[config.mk]
export PLATFORM = ihp-sg13g2
export DESIGN_NAME = imem_loader_flat
export DESIGN_NICKNAME = d
export VERILOG_FILES = /design/src/rtl/imem_loader_pkg.sv /design/src/rtl/imem_loader_if.sv /design/src/rtl/imem_loader_byte_pair_assembler.sv /design/src/rtl/imem_loader.sv /design/src/flat_wrapper.sv
export SDC_FILE = /design/constraint.sdc
export NUM_CORES = 1
export LEC_CHECK = 0
export BUFFER_PORTS_ARGS = -buffer_cell sg13g2_buf_2
export CORE_ASPECT_RATIO = 1.5
export CORE_MARGIN = 25
export CORE_UTILIZATION = 30
export CTS_BUF_LIST = sg13g2_buf_16
export CTS_CLUSTER_DIAMETER = 40
export CTS_CLUSTER_SIZE = 5
export DETAILED_ROUTE_END_ITERATION = 10
export PLACE_DENSITY = 0.52
export SETUP_SLACK_MARGIN = 0.05
export SLEW_MARGIN = 0
export SYNTH_ARGS = -nofsm -noshare
export SYNTH_HDL_FRONTEND = slang
export SYNTH_SLANG_ARGS = --single-unit
[constraint.sdc]
create_clock -name clk -period 2.5 [get_ports clk]
set_clock_uncertainty 0.2 [all_clocks]
set_input_delay 0.125 -clock clk [delete_from_list [all_inputs] [get_ports clk]]
set_output_delay 0.125 -clock clk [all_outputs]
set_load 0.01 [all_outputs]
[src/rtl/imem_loader_pkg.sv]
// Shared types and constants for the boot-time instruction memory loader.
package imem_loader_pkg;

  localparam int INSTR_W           = 16;
  localparam int DEFAULT_MAX_WORDS = 256;

  // Ten states need four bits; the final code is outside the used range.
  typedef enum logic [3:0] {
    S_IDLE    = 4'd0,
    S_LEN_HI  = 4'd1,
    S_LEN_LO  = 4'd2,
    S_CHK_LEN = 4'd3,
    S_DATA_HI = 4'd4,
    S_DATA_LO = 4'd5,
    S_WRITE   = 4'd6,
    S_CSUM    = 4'd7,
    S_DONE    = 4'd8,
    S_ERR     = 4'd15
  } state_t;

endpackage

[src/rtl/imem_loader_if.sv]
// Byte-stream input and imem write port of the loader, grouped as one bundle.
interface imem_loader_if #(
  parameter int ADDR_W = 16
);
  import imem_loader_pkg::*;

  logic                in_valid;
  logic [7:0]          in_data;
  logic                in_ready;
  logic                wr_en;
  logic [ADDR_W-1:0]   wr_addr;
  logic [INSTR_W-1:0]  wr_data;

  modport master (
    output in_valid, in_data,
    input  in_ready, wr_en, wr_addr, wr_data
  );

  modport slave (
    input  in_valid, in_data,
    output in_ready, wr_en, wr_addr, wr_data
  );

endinterface

[src/rtl/imem_loader_byte_pair_assembler.sv]
// Pairs high/low bytes into instruction words and keeps the running XOR
// of every payload byte seen since the last clear.
module byte_pair_assembler
  import imem_loader_pkg::*;
(
  input  logic               clk,
  input  logic               rst,
  input  logic               clear,
  input  logic               hi_en,
  input  logic               lo_en,
  input  logic [7:0]         data,
  output logic [INSTR_W-1:0] word,
  output logic [7:0]         csum
);

  logic [7:0] hi_byte;

  // NOTE: clocked blocks use <= so every register samples pre-edge values.
  always_ff @(posedge clk) begin
    if (rst) begin
      hi_byte <= '0;
      word    <= '0;
      csum    <= '0;
    end else if (clear) begin
      hi_byte <= '0;
      word    <= '0;
      csum    <= '0;
    end else if (hi_en) begin
      hi_byte <= data;
      csum    <= csum ^ data;
    end else if (lo_en) begin
      word    <= {hi_byte, data};
      csum    <= csum ^ data;
    end
  end

endmodule

[src/rtl/imem_loader.sv]
// Boot loader: length header, payload words written to imem from address 0,
// trailing XOR checksum; the CPU is held until a load completes cleanly.
module imem_loader
  import imem_loader_pkg::*;
#(
  parameter int MAX_WORDS = DEFAULT_MAX_WORDS,
  parameter int ADDR_W    = 16
) (
  input  logic          clk,
  input  logic          rst,
  input  logic          start,
  output logic          busy,
  output logic          done,
  output logic          error,
  output logic          cpu_hold,
  imem_loader_if.slave  bus
);

  localparam logic [15:0] MAX_CNT = 16'(MAX_WORDS);

  state_t              state, next_state;
  logic [15:0]         count;
  logic [ADDR_W-1:0]   wr_addr_q;
  logic                in_ready_q, wr_en_q, busy_q, done_q, error_q;
  logic                xfer, start_load, hi_en, lo_en;
  logic [INSTR_W-1:0]  word;
  logic [7:0]          csum;

  assign xfer       = bus.in_valid & in_ready_q;
  assign start_load = start & (state == S_IDLE || state == S_DONE || state == S_ERR);
  assign hi_en      = (state == S_DATA_HI) & xfer;
  assign lo_en      = (state == S_DATA_LO) & xfer;

  byte_pair_assembler u_asm (
    .clk   (clk),
    .rst   (rst),
    .clear (start_load),
    .hi_en (hi_en),
    .lo_en (lo_en),
    .data  (bus.in_data),
    .word  (word),
    .csum  (csum)
  );

  // NOTE: default assigned first so every path sets next_state and no latch is inferred.
  always_comb begin
    next_state = state;
    case (state)
      S_IDLE, S_DONE, S_ERR: if (start) next_state = S_LEN_HI;
      S_LEN_HI:  if (xfer) next_state = S_LEN_LO;
      S_LEN_LO:  if (xfer) next_state = S_CHK_LEN;
      S_CHK_LEN: begin
        if (count > MAX_CNT)    next_state = S_ERR;
        else if (count == '0)   next_state = S_CSUM;
        else                    next_state = S_DATA_HI;
      end
      S_DATA_HI: if (xfer) next_state = S_DATA_LO;
      S_DATA_LO: if (xfer) next_state = S_WRITE;
      S_WRITE:   next_state = (count == 16'd1) ? S_CSUM : S_DATA_HI;
      S_CSUM:    if (xfer) next_state = (bus.in_data == csum) ? S_DONE : S_ERR;
      default:   next_state = S_IDLE;
    endcase
  end

  // Status flags are registered from next_state so they align with the state.
  always_ff @(posedge clk) begin
    if (rst) begin
      state      <= S_IDLE;
      count      <= '0;
      wr_addr_q  <= '0;
      in_ready_q <= 1'b0;
      wr_en_q    <= 1'b0;
      busy_q     <= 1'b0;
      done_q     <= 1'b0;
      error_q    <= 1'b0;
    end else begin
      state      <= next_state;
      in_ready_q <= next_state inside {S_LEN_HI, S_LEN_LO, S_DATA_HI, S_DATA_LO, S_CSUM};
      wr_en_q    <= (next_state == S_WRITE);
      busy_q     <= !(next_state inside {S_IDLE, S_DONE, S_ERR});
      done_q     <= (next_state == S_DONE);
      error_q    <= (next_state == S_ERR);

      if (start_load) begin
        wr_addr_q <= '0;
        count     <= '0;
      end
      if (state == S_LEN_HI && xfer) count[15:8] <= bus.in_data;
      if (state == S_LEN_LO && xfer) count[7:0]  <= bus.in_data;
      if (state == S_WRITE) begin
        count <= count - 16'd1;
        // The final word leaves the address on MAX_WORDS-1 at most.
        if (count != 16'd1) wr_addr_q <= wr_addr_q + ADDR_W'(1);
      end
    end
  end

  assign bus.in_ready = in_ready_q;
  assign bus.wr_en    = wr_en_q;
  assign bus.wr_addr  = wr_addr_q;
  assign bus.wr_data  = word;
  assign busy         = busy_q;
  assign done         = done_q;
  assign error        = error_q;
  // A start accepted from DONE re-freezes the CPU in that same cycle.
  assign cpu_hold     = ~done_q | start;

endmodule

[src/flat_wrapper.sv]
// flat-port wrapper written by rule: the top's interface ports become plain ports
module imem_loader_flat import imem_loader_pkg::*;
#(
  parameter int MAX_WORDS = DEFAULT_MAX_WORDS,
  parameter int ADDR_W    = 16
)
  (clk, rst, start, busy, done, error, cpu_hold, bus_in_valid, bus_in_data, bus_in_ready, bus_wr_en, bus_wr_addr, bus_wr_data);
  imem_loader_if #(.ADDR_W(ADDR_W)) bus_i ();
  input  logic clk;
  input  logic rst;
  input  logic start;
  output logic busy;
  output logic done;
  output logic error;
  output logic cpu_hold;
  input wire logic [$bits(bus_i.in_valid)-1:0] bus_in_valid;
  input wire logic [$bits(bus_i.in_data)-1:0] bus_in_data;
  output wire logic [$bits(bus_i.in_ready)-1:0] bus_in_ready;
  output wire logic [$bits(bus_i.wr_en)-1:0] bus_wr_en;
  output wire logic [$bits(bus_i.wr_addr)-1:0] bus_wr_addr;
  output wire logic [$bits(bus_i.wr_data)-1:0] bus_wr_data;
  assign bus_i.in_valid = bus_in_valid;
  assign bus_i.in_data = bus_in_data;
  assign bus_in_ready = bus_i.in_ready;
  assign bus_wr_en = bus_i.wr_en;
  assign bus_wr_addr = bus_i.wr_addr;
  assign bus_wr_data = bus_i.wr_data;
  imem_loader #(.MAX_WORDS(MAX_WORDS), .ADDR_W(ADDR_W)) u_core (.clk(clk), .rst(rst), .start(start), .busy(busy), .done(done), .error(error), .cpu_hold(cpu_hold), .bus(bus_i));
endmodule
[ihp-sg13g2_excerpts/config.mk]
# Some lines of ihp-sg13g2/config.mk
# The design's config.mk overrides what is set with ?=.
export DONT_USE_CELLS += \
sg13g2_lgcp_1 \
sg13g2_sighold \
sg13g2_slgcp_1 \
sg13g2_dfrbp_2
export CORE_MARGIN ?= 17.5
export PLACE_DENSITY ?= 0.65
export MIN_ROUTING_LAYER    ?= Metal2
export MAX_ROUTING_LAYER    ?= Metal5
[ihp-sg13g2_excerpts/tech.lef]
# Some lines of ihp-sg13g2/lef/sg13g2_tech.lef
LAYER Metal1
  TYPE ROUTING ;
  DIRECTION HORIZONTAL ;
  PITCH 0.42 ;
  WIDTH 0.16 ;
END Metal1
LAYER Metal2
  TYPE ROUTING ;
  DIRECTION VERTICAL ;
  PITCH 0.48 ;
  WIDTH 0.20 ;
END Metal2
LAYER Metal3
  TYPE ROUTING ;
  DIRECTION HORIZONTAL ;
  PITCH 0.42 ;
  WIDTH 0.20 ;
END Metal3
LAYER Metal4
  TYPE ROUTING ;
  DIRECTION VERTICAL ;
  PITCH 0.48 ;
  WIDTH 0.20 ;
END Metal4
LAYER Metal5
  TYPE ROUTING ;
  DIRECTION HORIZONTAL ;
  PITCH 0.42 ;
  WIDTH 0.20 ;
END Metal5
# Some lines of ihp-sg13g2/lef/sg13g2_stdcell.lef
SITE CoreSite
  CLASS CORE ;
  SIZE 0.48 BY 3.78 ;
END CoreSite
[ihp-sg13g2_excerpts/setRC.tcl]
# Some lines of ihp-sg13g2/setRC.tcl
# kohm/um and pF/um, for estimates until the routed wires are extracted.
set_layer_rc -layer Metal2 -resistance 2.53519E-03 -capacitance 1.69121E-04
set_layer_rc -layer Metal3 -resistance 1.54329E-03 -capacitance 1.82832E-04
set_layer_rc -layer Metal4 -resistance 6.31424E-04 -capacitance 1.66454E-04
set_layer_rc -layer Metal5 -resistance 6.84051E-04 -capacitance 8.57431E-05
set_wire_rc -signal -resistance 2.07259E-03 -capacitance 1.73072E-04
set_wire_rc -clock -resistance 2.48603E-03 -capacitance 1.44812E-04
[ihp-sg13g2_excerpts/cells.lib]
/* Excerpt of the cell library that the flow read, with its values unchanged. It holds, for a
   selection of cell families, the type with the most total area after synthesis of the first run.
   It also covers part of the worst setup path after synthesis of the first run. Some of that path's
   arcs have their delay table, with only the index points near the path's slews and loads. Further
   tables are examples, with their first few index points only. Other cells, attributes and tables
   are omitted. */
/* ihp-sg13g2/lib/sg13g2_stdcell_typ_1p20V_25C.lib */
library (sg13g2_stdcell_typ_1p20V_25C) {
  delay_model : table_lookup;
  capacitive_load_unit (1,pf);
  leakage_power_unit : "1pW";
  time_unit : "1ns";
  voltage_unit : "1V";
  nom_temperature : 25;
  nom_voltage : 1.2;
  operating_conditions (sg13g2_stdcell_typ_1p20V_25C) {
    process : 1;
    temperature : 25;
    voltage : 1.2;
  }
  power_lut_template (POWER_7x7ds1) {
    variable_1 : input_transition_time;
    variable_2 : total_output_net_capacitance;
  }
  lu_table_template (TIMING_DELAY_7x7ds1) {
    variable_1 : input_net_transition;
    variable_2 : total_output_net_capacitance;
  }
  power_lut_template (passive_POWER_7x1ds1) {
    variable_1 : input_transition_time;
  }
  cell (sg13g2_a21oi_1) {
    area : 9.072;
    cell_leakage_power : 114.477;
    pin (Y) {
      direction : "output";
      function : "!((A1*A2)+B1)";
      timing () {
        related_pin : "A2";
        timing_sense : negative_unate;
        timing_type : combinational;
        cell_rise (TIMING_DELAY_7x7ds1) {
          index_1 ("0.0186, 0.0966");
          index_2 ("0.001, 0.0234");
          values ( \
            "0.0549455, 0.186451", \
            "0.0831245, 0.219637" \
          );
        }
      }
    }
    pin (A1) {
      direction : "input";
      capacitance : 0.00301392;
      rise_capacitance : 0.00298592;
      fall_capacitance : 0.00304192;
    }
    pin (A2) {
      direction : "input";
      capacitance : 0.00304949;
      rise_capacitance : 0.00309582;
      fall_capacitance : 0.00300316;
    }
    pin (B1) {
      direction : "input";
      capacitance : 0.00287829;
      rise_capacitance : 0.0029488;
      fall_capacitance : 0.00280779;
    }
  }
  cell (sg13g2_and3_1) {
    area : 12.7008;
    pin (X) {
      direction : "output";
      function : "(A*B*C)";
      timing () {
        related_pin : "C";
        timing_sense : positive_unate;
        timing_type : combinational;
        cell_rise (TIMING_DELAY_7x7ds1) {
          index_1 ("0.0186, 0.0966, 0.174");
          index_2 ("0.001, 0.0234");
          values ( \
            "0.102966, 0.178324", \
            "0.132, 0.208011", \
            "0.152779, 0.230248" \
          );
        }
      }
    }
    pin (A) {
      direction : "input";
      capacitance : 0.00253572;
      rise_capacitance : 0.0025286;
      fall_capacitance : 0.00254283;
    }
    pin (B) {
      direction : "input";
      capacitance : 0.00251441;
      rise_capacitance : 0.00255653;
      fall_capacitance : 0.00247229;
    }
    pin (C) {
      direction : "input";
      capacitance : 0.00252248;
      rise_capacitance : 0.00257661;
      fall_capacitance : 0.00246835;
    }
  }
  cell (sg13g2_dfrbpq_1) {
    area : 48.9888;
    cell_leakage_power : 510.516;
    pin (Q) {
      direction : "output";
      function : "IQ";
      timing () {
        related_pin : "CLK";
        timing_sense : non_unate;
        timing_type : rising_edge;
        cell_rise (TIMING_DELAY_7x7ds1) {
          index_1 ("0.0186, 0.0966");
          index_2 ("0.0234, 0.039");
          values ( \
            "0.221556, 0.264872", \
            "0.259702, 0.303134" \
          );
        }
      }
    }
    pin (CLK) {
      direction : "input";
      capacitance : 0.00276968;
      rise_capacitance : 0.00296935;
      fall_capacitance : 0.00253673;
      internal_power () {
        rise_power (passive_POWER_7x1ds1) {
          index_1 ("0.0186, 0.0966, 0.174");
          values ( \
            "0.0110468, 0.0106605, 0.0106869" \
          );
        }
      }
    }
    pin (D) {
      direction : "input";
      capacitance : 0.00141962;
      rise_capacitance : 0.00140953;
      fall_capacitance : 0.00142972;
    }
    pin (RESET_B) {
      direction : "input";
      capacitance : 0.00508666;
      rise_capacitance : 0.00509659;
      fall_capacitance : 0.00507838;
    }
    ff (IQ,IQN) {
      clear : "RESET_B'";
      clocked_on : "CLK";
      next_state : "D";
    }
  }
  cell (sg13g2_nand2_1) {
    area : 7.2576;
    cell_leakage_power : 81.2456;
    pin (Y) {
      direction : "output";
      function : "!(A*B)";
      internal_power () {
        related_pin : "B";
        rise_power (POWER_7x7ds1) {
          index_1 ("0.0186, 0.0966, 0.174");
          index_2 ("0.001, 0.0234, 0.039");
          values ( \
            "0.00191815, 0.00206323, 0.00203896", \
            "0.00176814, 0.00192937, 0.00193448", \
            "0.00188254, 0.00186873, 0.00190522" \
          );
        }
      }
    }
    pin (A) {
      direction : "input";
      capacitance : 0.00288593;
      rise_capacitance : 0.00292764;
      fall_capacitance : 0.00284422;
    }
    pin (B) {
      direction : "input";
      capacitance : 0.00297812;
      rise_capacitance : 0.00309603;
      fall_capacitance : 0.0028602;
    }
  }
  cell (sg13g2_nand4_1) {
    area : 10.8864;
    pin (Y) {
      direction : "output";
      function : "!(A*B*C*D)";
      timing () {
        related_pin : "D";
        timing_sense : negative_unate;
        timing_type : combinational;
        cell_fall (TIMING_DELAY_7x7ds1) {
          index_1 ("0.0186, 0.0966");
          index_2 ("0.001, 0.0234");
          values ( \
            "0.0829563, 0.26089", \
            "0.108794, 0.289985" \
          );
        }
      }
    }
    pin (A) {
      direction : "input";
      capacitance : 0.00287103;
      rise_capacitance : 0.00290247;
      fall_capacitance : 0.00283958;
    }
    pin (B) {
      direction : "input";
      capacitance : 0.00301034;
      rise_capacitance : 0.00310698;
      fall_capacitance : 0.00291369;
    }
    pin (C) {
      direction : "input";
      capacitance : 0.00302907;
      rise_capacitance : 0.00313842;
      fall_capacitance : 0.00291972;
    }
    pin (D) {
      direction : "input";
      capacitance : 0.00299934;
      rise_capacitance : 0.00312127;
      fall_capacitance : 0.00287742;
    }
  }
  cell (sg13g2_nor2_1) {
    area : 7.2576;
    cell_leakage_power : 82.9235;
    pin (Y) {
      direction : "output";
      function : "!(A+B)";
    }
    pin (A) {
      direction : "input";
      capacitance : 0.00304068;
      rise_capacitance : 0.00301218;
      fall_capacitance : 0.00306918;
    }
    pin (B) {
      direction : "input";
      capacitance : 0.00291906;
      rise_capacitance : 0.00299277;
      fall_capacitance : 0.00284534;
    }
  }
  cell (sg13g2_or3_1) {
    area : 12.7008;
    pin (X) {
      direction : "output";
      function : "(A+B+C)";
      timing () {
        related_pin : "C";
        timing_sense : positive_unate;
        timing_type : combinational;
        cell_fall (TIMING_DELAY_7x7ds1) {
          index_1 ("0.0186, 0.0966, 0.174");
          index_2 ("0.001, 0.0234");
          values ( \
            "0.11264, 0.18736", \
            "0.141305, 0.216676", \
            "0.164365, 0.241043" \
          );
        }
      }
    }
    pin (A) {
      direction : "input";
      capacitance : 0.00259423;
      rise_capacitance : 0.00260481;
      fall_capacitance : 0.00258366;
    }
    pin (B) {
      direction : "input";
      capacitance : 0.00252763;
      rise_capacitance : 0.00256438;
      fall_capacitance : 0.00249088;
    }
    pin (C) {
      direction : "input";
      capacitance : 0.00240308;
      rise_capacitance : 0.00249939;
      fall_capacitance : 0.00230678;
    }
  }
}
======== The excerpt's cells in the synthesized netlist of the first run ========
cells by type
  cell type                      count  total area (µm²)
  dfrbpq_1                       73     3,576.2
  nand2_1                        67     486.3
  a21oi_1                        53     480.8
  nor2_1                         48     348.4
  nand4_1                        5      54.4
  and3_1                         4      50.8
  or3_1                          4      50.8
  types not in the excerpt (31)  212    2,338.3
  total                          466    7,386.0

======== Worst setup path after synthesis of the first run, arc by arc ========
No wires, ideal clock.
launch
  path kind ............................... reg2reg
  clock arrival at the launching flip-flop .. 0.0000 ns
arc by arc
  cell type  arc       edges         input slew (ns)  fanout  output load (pF)  arc delay (ns)
  dfrbpq_1   CLK -> Q  rise -> rise  0.0000           5       0.0239            0.2138
  and4_1     D -> X    rise -> rise  0.1050           3       0.0088            0.1990
  and3_1     C -> X    rise -> rise  0.0615           2       0.0057            0.1348
  and3_2     B -> X    rise -> rise  0.0437           4       0.0124            0.1538
  nand4_1    D -> Y    rise -> fall  0.0527           4       0.0110            0.1744
  or3_1      C -> X    fall -> fall  0.1621           1       0.0030            0.1676
  a21oi_1    A2 -> Y   fall -> rise  0.0368           1       0.0014            0.0639
at the end point
  arrival ................................. 1.1072 ns
  data required time ...................... 2.1738 ns
  setup slack ............................. 1.0665 ns

==> impl_metrics.csv, run 1 <==
group,metric,value,unit
cts,cts_inserted_buffers,17,
timing,finalCritPeriodShare,0.7228,
cts,h-tree-depth,4,
drt,dr.pass1.iters,4,
drt,drt_iter0_markers,253,
cts,postCtsSetupBuffers,0,
floorplanning,start_util,0.3061,
cts,path_clk_slew,0.02,ns
hold_path,hold_path.class,"flip-flop to flip-flop",
floorplanning,dieArea,43140,um2
final_layout,drive_above_1_share,0.1309,
power_and_ir_drop,clock_power_share,0.445,
cts,clock_sinks,73,
drt,via_per_inst,5.715,
final_layout,nFillCells,1581,
final_layout,regArea,3576,um2
hold_path,min_from,"u_core.u_asm.hi_byte[7]",
worst_setup_path,crit_path_start_kind,"input pin",
floorplanning,ioPinCount,50,
floorplanning,tap_cells,0,
floorplanning,die_y,242.2,um
drt,ant_nets,0,
global_routing,antenna_found_initial,0,
timing,fmax,553.4,MHz
placement,hpwl,11540,um
timing,layout_min_cycle_time,1.807,ns
final_layout,final_nets,618,
timing,final-setup-viol-count,0,
worst_setup_path,arrival,1.71,ns
run,maxCapViolCount,0,
power_and_ir_drop,sw_frac_of_total,0.1626,
global_routing,grt_pass1_vias,3433,
synthesis,synth_area_leaders,"dfrbpq_1 (48%), nand2_1 (6.6%), a21oi_1 (6.5%)",
synthesis,ys_warn_count,1,
worst_setup_path,startpoint,"bus_in_data[2]",
final_layout,num_antenna_cells,0,
drt,wl,14970,um
drt,dr_wl_metal4,807,um
worst_setup_path,r2r_start,"u_core.state[1]",
cts,cts_buffer_depth,2,
timing,rsz0062_at_grt,"false",
cts,worstSkewPairLatency,0.22,ns
synthesis,synth_seq_cells,73,
power_and_ir_drop,pwr-share-seq,0.510,
power_and_ir_drop,vdd_drop_max,5.565,mV
drt,metal2Wirelength,8064,um
global_routing,grt-ovfl-total,0,
synthesis,syn_inst,466,
power_and_ir_drop,switchingPower,0.5116,mW
synthesis,synth_top_area_cell,"dfrbpq_1",
run_status,violations,"fanout limit",
synthesis,syn-cell-area,7386,um2
placement,place.gp.congestion,0.4991,
worst_setup_path,worstSetupEndpointType,"flip-flop",
synthesis,ys_types,38,
power_and_ir_drop,finalPower,3.145,mW
final_layout,syn_to_final_growth,23.34,%
global_routing,track_usage,0.04903,
power_and_ir_drop,power_frac_comb,0.046,
worst_setup_path,crit_fanout,6,
timing,worstMarginPinSlew,0.3207,ns
power_and_ir_drop,p_leak,973.5,nW
timing,tns,0,ns
global_routing,grt_max_degree,17,
floorplanning,num_rows,50,
final_layout,multi_input_area,3326,um2
synthesis,seq_area_frac_synth,0.4842,
timing,hold_ws,0.09196,ns
final_layout,fin_area,9110,um2
drt,vias,3492,
synthesis,syn_area_per_cell,15.85,um2
cts,cts_tree,"done",
timing,drv_fanout,1,
floorplanning,die_x,178.1,um
worst_setup_path,required,2.40,ns
synthesis,synth.top_cell.area_share,0.4842,
drt,wl_per_cell,24.50,um
timing,finalHoldViolCount,0,
drt,wl_metal3,6066,um
placement,numPortBuffers,49,
placement,place_ws,0.7408,ns
power_and_ir_drop,intPower,2.633,mW
timing,slew_violations,0,
worst_setup_path,worstSetupPathType,"input pin to flip-flop",
cts,cts_root_buf,"buf_16",
power_and_ir_drop,pwr_density_cell,345.3,nW/um2
floorplanning,core_area,24130,um2
run_status,status,"finished, violations left",
timing,setup_ws,0.6931,ns
timing,relSlewSlack,0.8721,
drt,drcViolationCount,0,
global_routing,grt_pass1_wl,22800,um
placement,place_area,8154,um2
==> cells in the mapped netlist <==
cell type  instances
dfrbpq_1          73
nand2_1           67
a21oi_1           53
nor2_1            48
buf_1             21
nand3_1           17
xor2_1            17
nand2b_1          16
o21ai_1           13
a22oi_1           11
inv_1             11
nor3_1            11
and2_1            10
a21o_1             8
xnor2_1            8
buf_2              7
buf_4              7
mux2_1             6
nor4_1             6
or2_1              6
a221oi_1           5
and4_1             5
nand3b_1           5
nand4_1            5
nor3_2             5
and3_1             4
nor2b_1            4
or3_1              4
buf_8              2
nand2_2            2
nor2b_2            2
a21oi_2            1
and3_2             1
buf_16             1
inv_2              1
nor2_2             1
nor4_2             1
tiehi              1
==> routing by layer <==
layer	share of wire	track usage	up-vias
Metal4	0.054	0.001255	6
Metal2	0.54	0.1338	1539
Metal5	0.0021	0	-
Metal1	-	-	1843
Metal3	0.41	0.06847	104
==> worst max-delay path, cell delays in order <==
cell,delay [ns]
dlygate4sd3_1,0.36
buf_2,0.12
xnor2_1,0.20
nand4_1,0.26
nor3_1,0.20
a22oi_1,0.19
and4_1,0.12
or3_1,0.12
==> power groups by stage <==
stage | combinational, mW | sequential (mW) | clock, mW
after CTS | 0.144 | 1.60 | 1.43
after global routing | 0.161 | 1.60 | 1.48
final | 0.143 | 1.60 | 1.40
after global placement | 0.134 | 1.62 | 0
after detailed placement | 0.135 | 1.62 | 0
after floorplan | 0.103 | 1.61 | 0
==> layout by cell type (no fill, tap or decap), types with 18 or more instances in the layout <==
cell       n
dfrbpq_1  73
tiehi     73
nand2_1   67
a21oi_1   53
buf_2     49
nor2_1    48
buf_1     29
inv_1     18
==> registers in the layout, summed over array words and instances (netlist names) <==
register / count
u_core.bus.in_ready: 1
u_core.bus.wr_addr: 16
u_core.bus.wr_en: 1
u_core.busy: 1
u_core.count: 16
u_core.done: 1
u_core.error: 1
u_core.state: 4
u_core.u_asm.csum: 8
u_core.u_asm.hi_byte: 8
u_core.u_asm.word: 16
==> area by class of cell <==
type,count,area share
timing repair buffer,87,0.08803
multi-input combinational,342,0.3651
clock buffer,17,0.08464
tie,73,0.05816
clock inverter,7,0.004182
inverter,12,0.007369
sequential,73,0.3926
==> per-stage QoR <==
step | instances | utilization
floorplan | 538 | -
CTS | 611 | 0.3775
global route | 611 | 0.3775
finish | 611 | 0.3775
global placement | 578 | 0.3379
detailed placement | 578 | 0.3379
==> final timing paths <==
path / end / slack (ns) / cells after the start
max: u_core.bus.in_ready / 0.69 / 8
min: u_core.u_asm.word[15] / 0.09 / 2
max reg2reg: u_core.bus.in_ready / 0.71 / 7
min reg2reg: u_core.u_asm.word[15] / 0.09 / 2
==> cell families after synthesis <==
family                    synth area share
and+or+nand+nor                     0.2636
buffers and inverters              0.06461
xor gates and xnor gates           0.04913
DFF                                 0.4842
AOI/OAI and AO/OA                   0.1228
muxes                              0.01474
other                            0.0009826
==> repair_timing <==
item / 4_1_cts / 5_1_grt
gates resized for setup: 0 / 0
hold endpoints to repair: 25 / 0
setup endpoints to repair: 0 / 0
hold buffers: 9 / 0
(Power assumes the default switching activity.)
==> inputs of run 2 (changes only) <==
--- a/config.mk
+++ b/config.mk
@@ -13,7 +13,7 @@
 export CTS_CLUSTER_DIAMETER = 40
 export CTS_CLUSTER_SIZE = 5
 export DETAILED_ROUTE_END_ITERATION = 10
-export PLACE_DENSITY = 0.52
+export PLACE_DENSITY = 0.54
 export SETUP_SLACK_MARGIN = 0.05
 export SLEW_MARGIN = 0
 export SYNTH_ARGS = -nofsm -noshare
==> constraint.sdc (replaced) <==
create_clock -name clk -period 1.54 [get_ports clk]
set_clock_uncertainty 0.2 [all_clocks]
set_input_delay 0.077 -clock clk [delete_from_list [all_inputs] [get_ports clk]]
set_output_delay 0.077 -clock clk [all_outputs]
set_load 0.01 [all_outputs]
==> impl_metrics.csv, run 2 (synthesis results as in run 1) <==
group,metric,value,unit
worst_setup_path,slowest_stage,"dfrbpq_2",
worst_setup_path,worstSetupPathType,"flip-flop to flip-flop",
timing,final-setup-viol-count,0,
drt,dr_wl_metal4,557,um
timing,fmax,678.7,MHz
worst_setup_path,crit_path_max_incr_delay,0.22,ns
hold_path,hold_end,"u_core.u_asm.hi_byte[6]",
drt,wl_metal3,6146,um
cts,cts_tree,"done",
power_and_ir_drop,p_leak,953.1,nW
power_and_ir_drop,sw_frac_of_total,0.1628,
timing,finalCritPeriodShare,0.9568,
floorplanning,die_y,242.2,um
global_routing,track_usage,0.05037,
cts,clock_sinks,73,
placement,hpwl,12060,um
global_routing,grt_pass1_vias,3640,
drt,wl,15760,um
drt,via_per_inst,5.548,
placement,place.gp.congestion,0.5016,
cts,cts_inserted_buffers,17,
drt,dr.pass1.iters,4,
worst_setup_path,critPathBufInv,3,
floorplanning,num_rows,50,
worst_setup_path,path_delay_family,"simple AND/OR/NAND/NOR gates",
global_routing,grt-ovfl-total,0,
floorplanning,dieArea,43140,um2
hold_path,hold_path.class,"input pin to flip-flop",
cts,worstSkewPairLatency,0.21,ns
timing,drv_fanout,1,
timing,finalHoldViolCount,0,
drt,ant_nets,0,
timing,rsz0062_at_grt,"true",
floorplanning,start_util,0.3061,
drt,vias,3656,
power_and_ir_drop,intPower,4.304,mW
power_and_ir_drop,pwr_density_cell,529.2,nW/um2
cts,h-tree-depth,4,
cts,cts_buffer_depth,2,
worst_setup_path,reg2reg_slack,0.07,ns
run,maxCapViolCount,0,
worst_setup_path,crit_path_start_kind,"flip-flop",
drt,wl_per_cell,23.91,um
power_and_ir_drop,switchingPower,0.8374,mW
power_and_ir_drop,pwr-share-seq,0.507,
floorplanning,core_area,24130,um2
worst_setup_path,arrival,1.37,ns
worst_setup_path,crit_fanout,6,
hold_path,min_from,"bus_in_data[6]",
placement,place_area,8510,um2
final_layout,finish.utilization,0.4027,
worst_setup_path,path_cells,"buf_8 > buf_8 > nand3_1 > o21ai_1 > a221oi_1 > buf_2 > or3_1 > a221oi_1 > or3_1",
worst_setup_path,worstSetupEndpointType,"flip-flop",
final_layout,syn_to_final_growth,31.56,%
floorplanning,tap_cells,0,
global_routing,grt_max_degree,17,
final_layout,final_cell_mix,"tiehi (73), buf_2 (69), nand2_1 (67)",
placement,numPortBuffers,49,
power_and_ir_drop,vdd_drop_max,27.19,mV
final_layout,final_nets,666,
drt,drt_iter0_markers,227,
worst_setup_path,reg2reg_depth,9,
timing,worstMarginPinSlew,0.2744,ns
final_layout,num_antenna_cells,0,
run_status,status,"finished, violations left",
hold_path,whs_path_depth,4,
global_routing,grt_pass1_wl,24130,um
timing,relSlewSlack,0.8906,
final_layout,drive_above_1_share,0.1988,
floorplanning,ioPinCount,50,
run_status,violations,"fanout limit",
drt,drcViolationCount,0,
floorplanning,die_x,178.1,um
power_and_ir_drop,power_frac_comb,0.053,
cts,path_clk_slew,0.02,ns
drt,metal2Wirelength,9047,um
worst_setup_path,r2r-end,"u_core.bus.in_ready",
timing,slew_violations,0,
cts,cts_root_buf,"buf_16",
final_layout,fin_area,9718,um2
timing,layout_min_cycle_time,1.473,ns
power_and_ir_drop,clock_power_share,0.440,
global_routing,antenna_found_initial,0,
worst_setup_path,r2r_start,"u_core.state[1]",
worst_setup_path,required,1.44,ns
worst_setup_path,cp.depth,9,
final_layout,layout_commonest_cell,"tiehi",
[run 2: cell count changes in the layout (fill, tap and decap cells not counted), moves of 3 or more]
cell,change
buf_4,+3
dlygate4sd3_1,-5
nor2_2,+3
buf_8,+10
nor2_1,-3
nor4_1,-3
dfrbpq_2,+7
dfrbpq_1,-7
nor4_2,+3
buf_2,+20
buf_1,+20
[run 2: how the worst max path moves through the flow]
stage / start / end / slack (ns)
3_3_place_gp: u_core.state[1] / u_core.bus.in_ready / 0.006
3_5_place_dp: u_core.state[0] / u_core.bus.in_ready / -0.01
2_1_floorplan: u_core.bus.wr_addr[4] / u_core.bus.wr_addr[15] / 0.11
4_1_cts: u_core.state[1] / u_core.bus.in_ready / 0.05
6_report: u_core.state[1] / u_core.bus.in_ready / 0.07
5_1_grt: u_core.state[3] / u_core.bus.wr_addr[7] / -0.03
[run 2: power by group through the flow]
stage | clock network (mW) | logic, mW | registers, mW
4_1_cts | 2.31 | 0.260 | 2.60
2_1_floorplan | 0 | 0.167 | 2.62
3_3_place_gp | 0 | 0.238 | 2.62
5_1_grt | 2.38 | 0.304 | 2.61
6_report | 2.26 | 0.274 | 2.61
3_5_place_dp | 0 | 0.240 | 2.62
[run 2: area by class of cell]
cell class	count	area, um2
Tie cell	73	529.8
Timing Repair Buffer	135	1326
Inverter	12	67.13
Clock inverter	7	38.10
Multi-Input combinational cell	342	3397
Sequential cell	73	3589
Fill cell	1523	14410
Clock buffer	17	771.1
[run 2: per-stage QoR]
| stage | hold slack, ns | total power, mW | setup TNS, ns | instances | worst slack, ns |
|---|---|---|---|---|---|
| after floorplan | 0.03600 | 2.787 | 0 | 538 | 0.1065 |
| after global placement | 0.04899 | 2.860 | 0 | 613 | 0.005728 |
| after detailed placement | 0.05306 | 2.862 | -0.01193 | 613 | -0.01193 |
| after CTS | 0.007027 | 5.169 | 0 | 646 | 0.05098 |
| after global routing | 0.01212 | 5.294 | -0.03928 | 659 | -0.03284 |
| final | 0.01510 | 5.143 | 0 | 659 | 0.06653 |
[run 2: worst min-delay path, stage by stage]
cell,delay [ns]
buf_2,0.07
buf_1,0.13
nand2_1,0.06
a21oi_1,0.06
[run 2: layer usage]
layer	vias up	share of wire	track usage
Metal2	1634	0.57	0.1377
Metal4	2	0.035	0.003347
Metal1	1939	-	-
Metal5	-	0.00038	0
Metal3	81	0.39	0.06855
[run 2: what timing repair did]
action | CTS | global route
resized for setup | 5 | 36
setup buffers | 5 | 13
hold buffers | 4 | 0
setup endpoints to repair | 7 | 48
pin swaps | 4 | 19
endpoints found under the hold margin | 19 | 0
==> inputs of run 3 (changes only) <==
--- a/config.mk
+++ b/config.mk
@@ -18,4 +18,5 @@
 export SLEW_MARGIN = 0
 export SYNTH_ARGS = -nofsm -noshare
 export SYNTH_HDL_FRONTEND = slang
+export SYNTH_HIERARCHICAL = 1
 export SYNTH_SLANG_ARGS = --single-unit
==> impl_metrics.csv, run 3 <==
group,metric,value,unit
final_layout,fin_cells,657,
final_layout,nFillCells,1545,
drt,dr_wl_metal4,772,um
global_routing,grt_pass1_wl,24860,um
drt,wl_per_cell,24.15,um
timing,relSlewSlack,0.9150,
global_routing,grt_pass1_vias,3708,
timing,setup_ws,0.04520,ns
placement,place.gp.congestion,0.5089,
hold_path,whs_path_depth,4,
timing,drv_fanout,1,
floorplanning,tap_cells,0,
hold_path,hold_end,"u_core/u_asm/word[5]",
placement,place_ws,0.01143,ns
drt,via_per_inst,5.679,
worst_setup_path,r2r_start,"u_core/count[1]",
global_routing,antenna_found_initial,0,
timing,layout_min_cycle_time,1.495,ns
synthesis,synth_area_leaders,"dfrbpq_1 (49%), a21oi_1 (7.0%), nand2_1 (4.7%)",
synthesis,synth_seq_cells,73,
final_layout,final_nets,664,
floorplanning,dieArea,42800,um2
placement,dp.cells,614,
synthesis,syn_inst,443,
drt,dr.pass1.iters,4,
cts,clock_sinks,73,
cts,cts_inserted_buffers,17,
synthesis,synth.top_cell.area_share,0.4892,
drt,wl_metal3,5970,um
final_layout,syn_to_final_growth,33.73,%
synthesis,ys_types,41,
worst_setup_path,crit_path_start_kind,"flip-flop",
power_and_ir_drop,vdd_drop_max,7.076,mV
worst_setup_path,required,1.43,ns
final_layout,num_antenna_cells,0,
final_layout,regArea,3582,um2
power_and_ir_drop,pwr_density_cell,527.5,nW/um2
floorplanning,num_rows,50,
worst_setup_path,worstSetupEndpointType,"flip-flop",
worst_setup_path,crit_fanout,6,
worst_setup_path,reg2reg_depth,6,
drt,vias,3731,
synthesis,synth_ff_type,"dfrbpq_1",
cts,h-tree-depth,4,
placement,numPortBuffers,49,
synthesis,ys_warn_count,5,
timing,worstMarginPinSlew,0.2131,ns
timing,slew_violations,0,
synthesis,synth_top_area_cell,"dfrbpq_1",
drt,ant_nets,0,
run_status,status,"finished, violations left",
drt,drcViolationCount,0,
synthesis,syn_area_per_cell,16.50,um2
timing,finalCritPeriodShare,0.9706,
cts,cts_buffer_depth,2,
hold_path,hold_path.class,"input pin to flip-flop",
run,maxCapViolCount,0,
timing,finalHoldViolCount,0,
global_routing,grt_max_degree,17,
floorplanning,ioPinCount,50,
cts,cts_tree,"done",
hold_path,min_from,"bus_in_data[5]",
worst_setup_path,reg2reg_slack,0.05,ns
synthesis,syn-cell-area,7310,um2
drt,metal2Wirelength,9121,um
floorplanning,start_util,0.3052,
synthesis,seq_area_frac_synth,0.4892,
worst_setup_path,arrival,1.39,ns
drt,wl,15860,um
synthesis,yosysMostFrequentCell,"dfrbpq_1",
global_routing,grt-ovfl-total,0,
final_layout,final_cell_mix,"tiehi (73), dfrbpq_1 (70), buf_2 (66)",
drt,drt_iter0_markers,206,
final_layout,multi_input_area,3493,um2
final_layout,layout_commonest_cell,"tiehi",
worst_setup_path,worstSetupPathType,"flip-flop to flip-flop",
cts,cts_root_buf,"buf_16",
run_status,violations,"fanout limit",
worst_setup_path,startpoint,"u_core/count[1]",
floorplanning,core_area,23950,um2
timing,rsz0062_at_grt,"true",
synthesis,synth_common_cells,"dfrbpq_1 (73), a21oi_1 (56), nand2_1 (47)",
timing,fmax,669.0,MHz
cts,worstSkewPairLatency,0.22,ns
floorplanning,die_y,241.2,um
worst_setup_path,r2r-end,"u_core/bus.in_ready",
floorplanning,die_x,177.5,um
timing,final-setup-viol-count,0,
cts,path_clk_slew,0.02,ns
placement,hpwl,12350,um
power_and_ir_drop,p_leak,931.4,nW
global_routing,track_usage,0.05194,
final_layout,drive_above_1_share,0.2314,
-- run 3: worst max-delay path by stage --
stage / to / slack, ns
finish: u_core/bus.in_ready / 0.05
global route: u_core/bus.wr_addr[2] / -0.01
CTS: u_core/bus.wr_addr[6] / 0.05
detailed placement: u_core/bus.wr_addr[6] / 0.01
global placement: u_core/bus.wr_addr[6] / 0.03
floorplan: u_core/bus.wr_addr[15] / 0.05
-- run 3: final cells by class --
cell class | count | share of cell area
clock buffers | 17 | 0.07888
clock inverters | 7 | 0.003898
inverters | 11 | 0.006310
multi-input cells | 338 | 0.3573
flip-flops and latches | 73 | 0.3664
tie cells | 73 | 0.05419
repair buffers | 138 | 0.1331
-- run 3: layer usage --
layer	track usage	share of wire	up-vias
Metal1	-	-	1950
Metal2	0.1451	0.57	1668
Metal3	0.07035	0.38	113
Metal4	0.0004155	0.049	0
Metal5	0	0	-
-- run 3: logic make-up (layout without fill, tap and decap cells) --
family                    after synthesis  after routing  share of synthesized area
AOI/OAI and AO/OA                     112            112                     0.1546
xor gates and xnor gates               24             24                    0.04766
buffers and inverters                  30            173                    0.04617
DFF                                    73             73                     0.4892
muxes                                   2              2                   0.004964
other                                   2             73                   0.001986
and+or+nand+nor                       200            200                     0.2554
-- run 3: repair_timing --
item / 4_1_cts / 5_1_grt
gates resized for setup: 3 / 36
hold buffers: 4 / 0
setup buffers: 5 / 10
endpoints found under the setup margin: 31 / 66
pin swaps: 5 / 15
hold endpoints to repair: 7 / 0
-- run 3: power breakdown --
| group | switching, mW | total (mW) | internal, mW |
|---|---|---|---|
| logic | 0.166 | 0.270 | 0.104 |
| clock network | 0.681 | 2.29 | 1.60 |
| registers | 0.00938 | 2.60 | 2.59 |
| total | 0.857 | 5.16 | 4.30 |
-- run 3: worst max-delay path, stage by stage (launching register included) --
cell and delay [ns]:
dfrbpq_1 0.22, or4_1 0.26, o21ai_1 0.14, a21oi_1 0.15, or4_1 0.25, a21o_1 0.12
nand3_1 0.04
-- run 3: through the flow --
stage	hold WS, ns	TNS, ns	total power [mW]	instance area (um2)	util
final	0.03357	0	5.157	9776	0.4082
after global routing	0.03131	-0.04827	5.307	9776	0.4082
after CTS	0.01411	0	5.176	9515	0.3973
after detailed placement	0.08439	0	2.853	8588	0.3586
after global placement	0.08110	0	2.852	8588	0.3586
after floorplan	-0.05948	0	2.763	7844	-
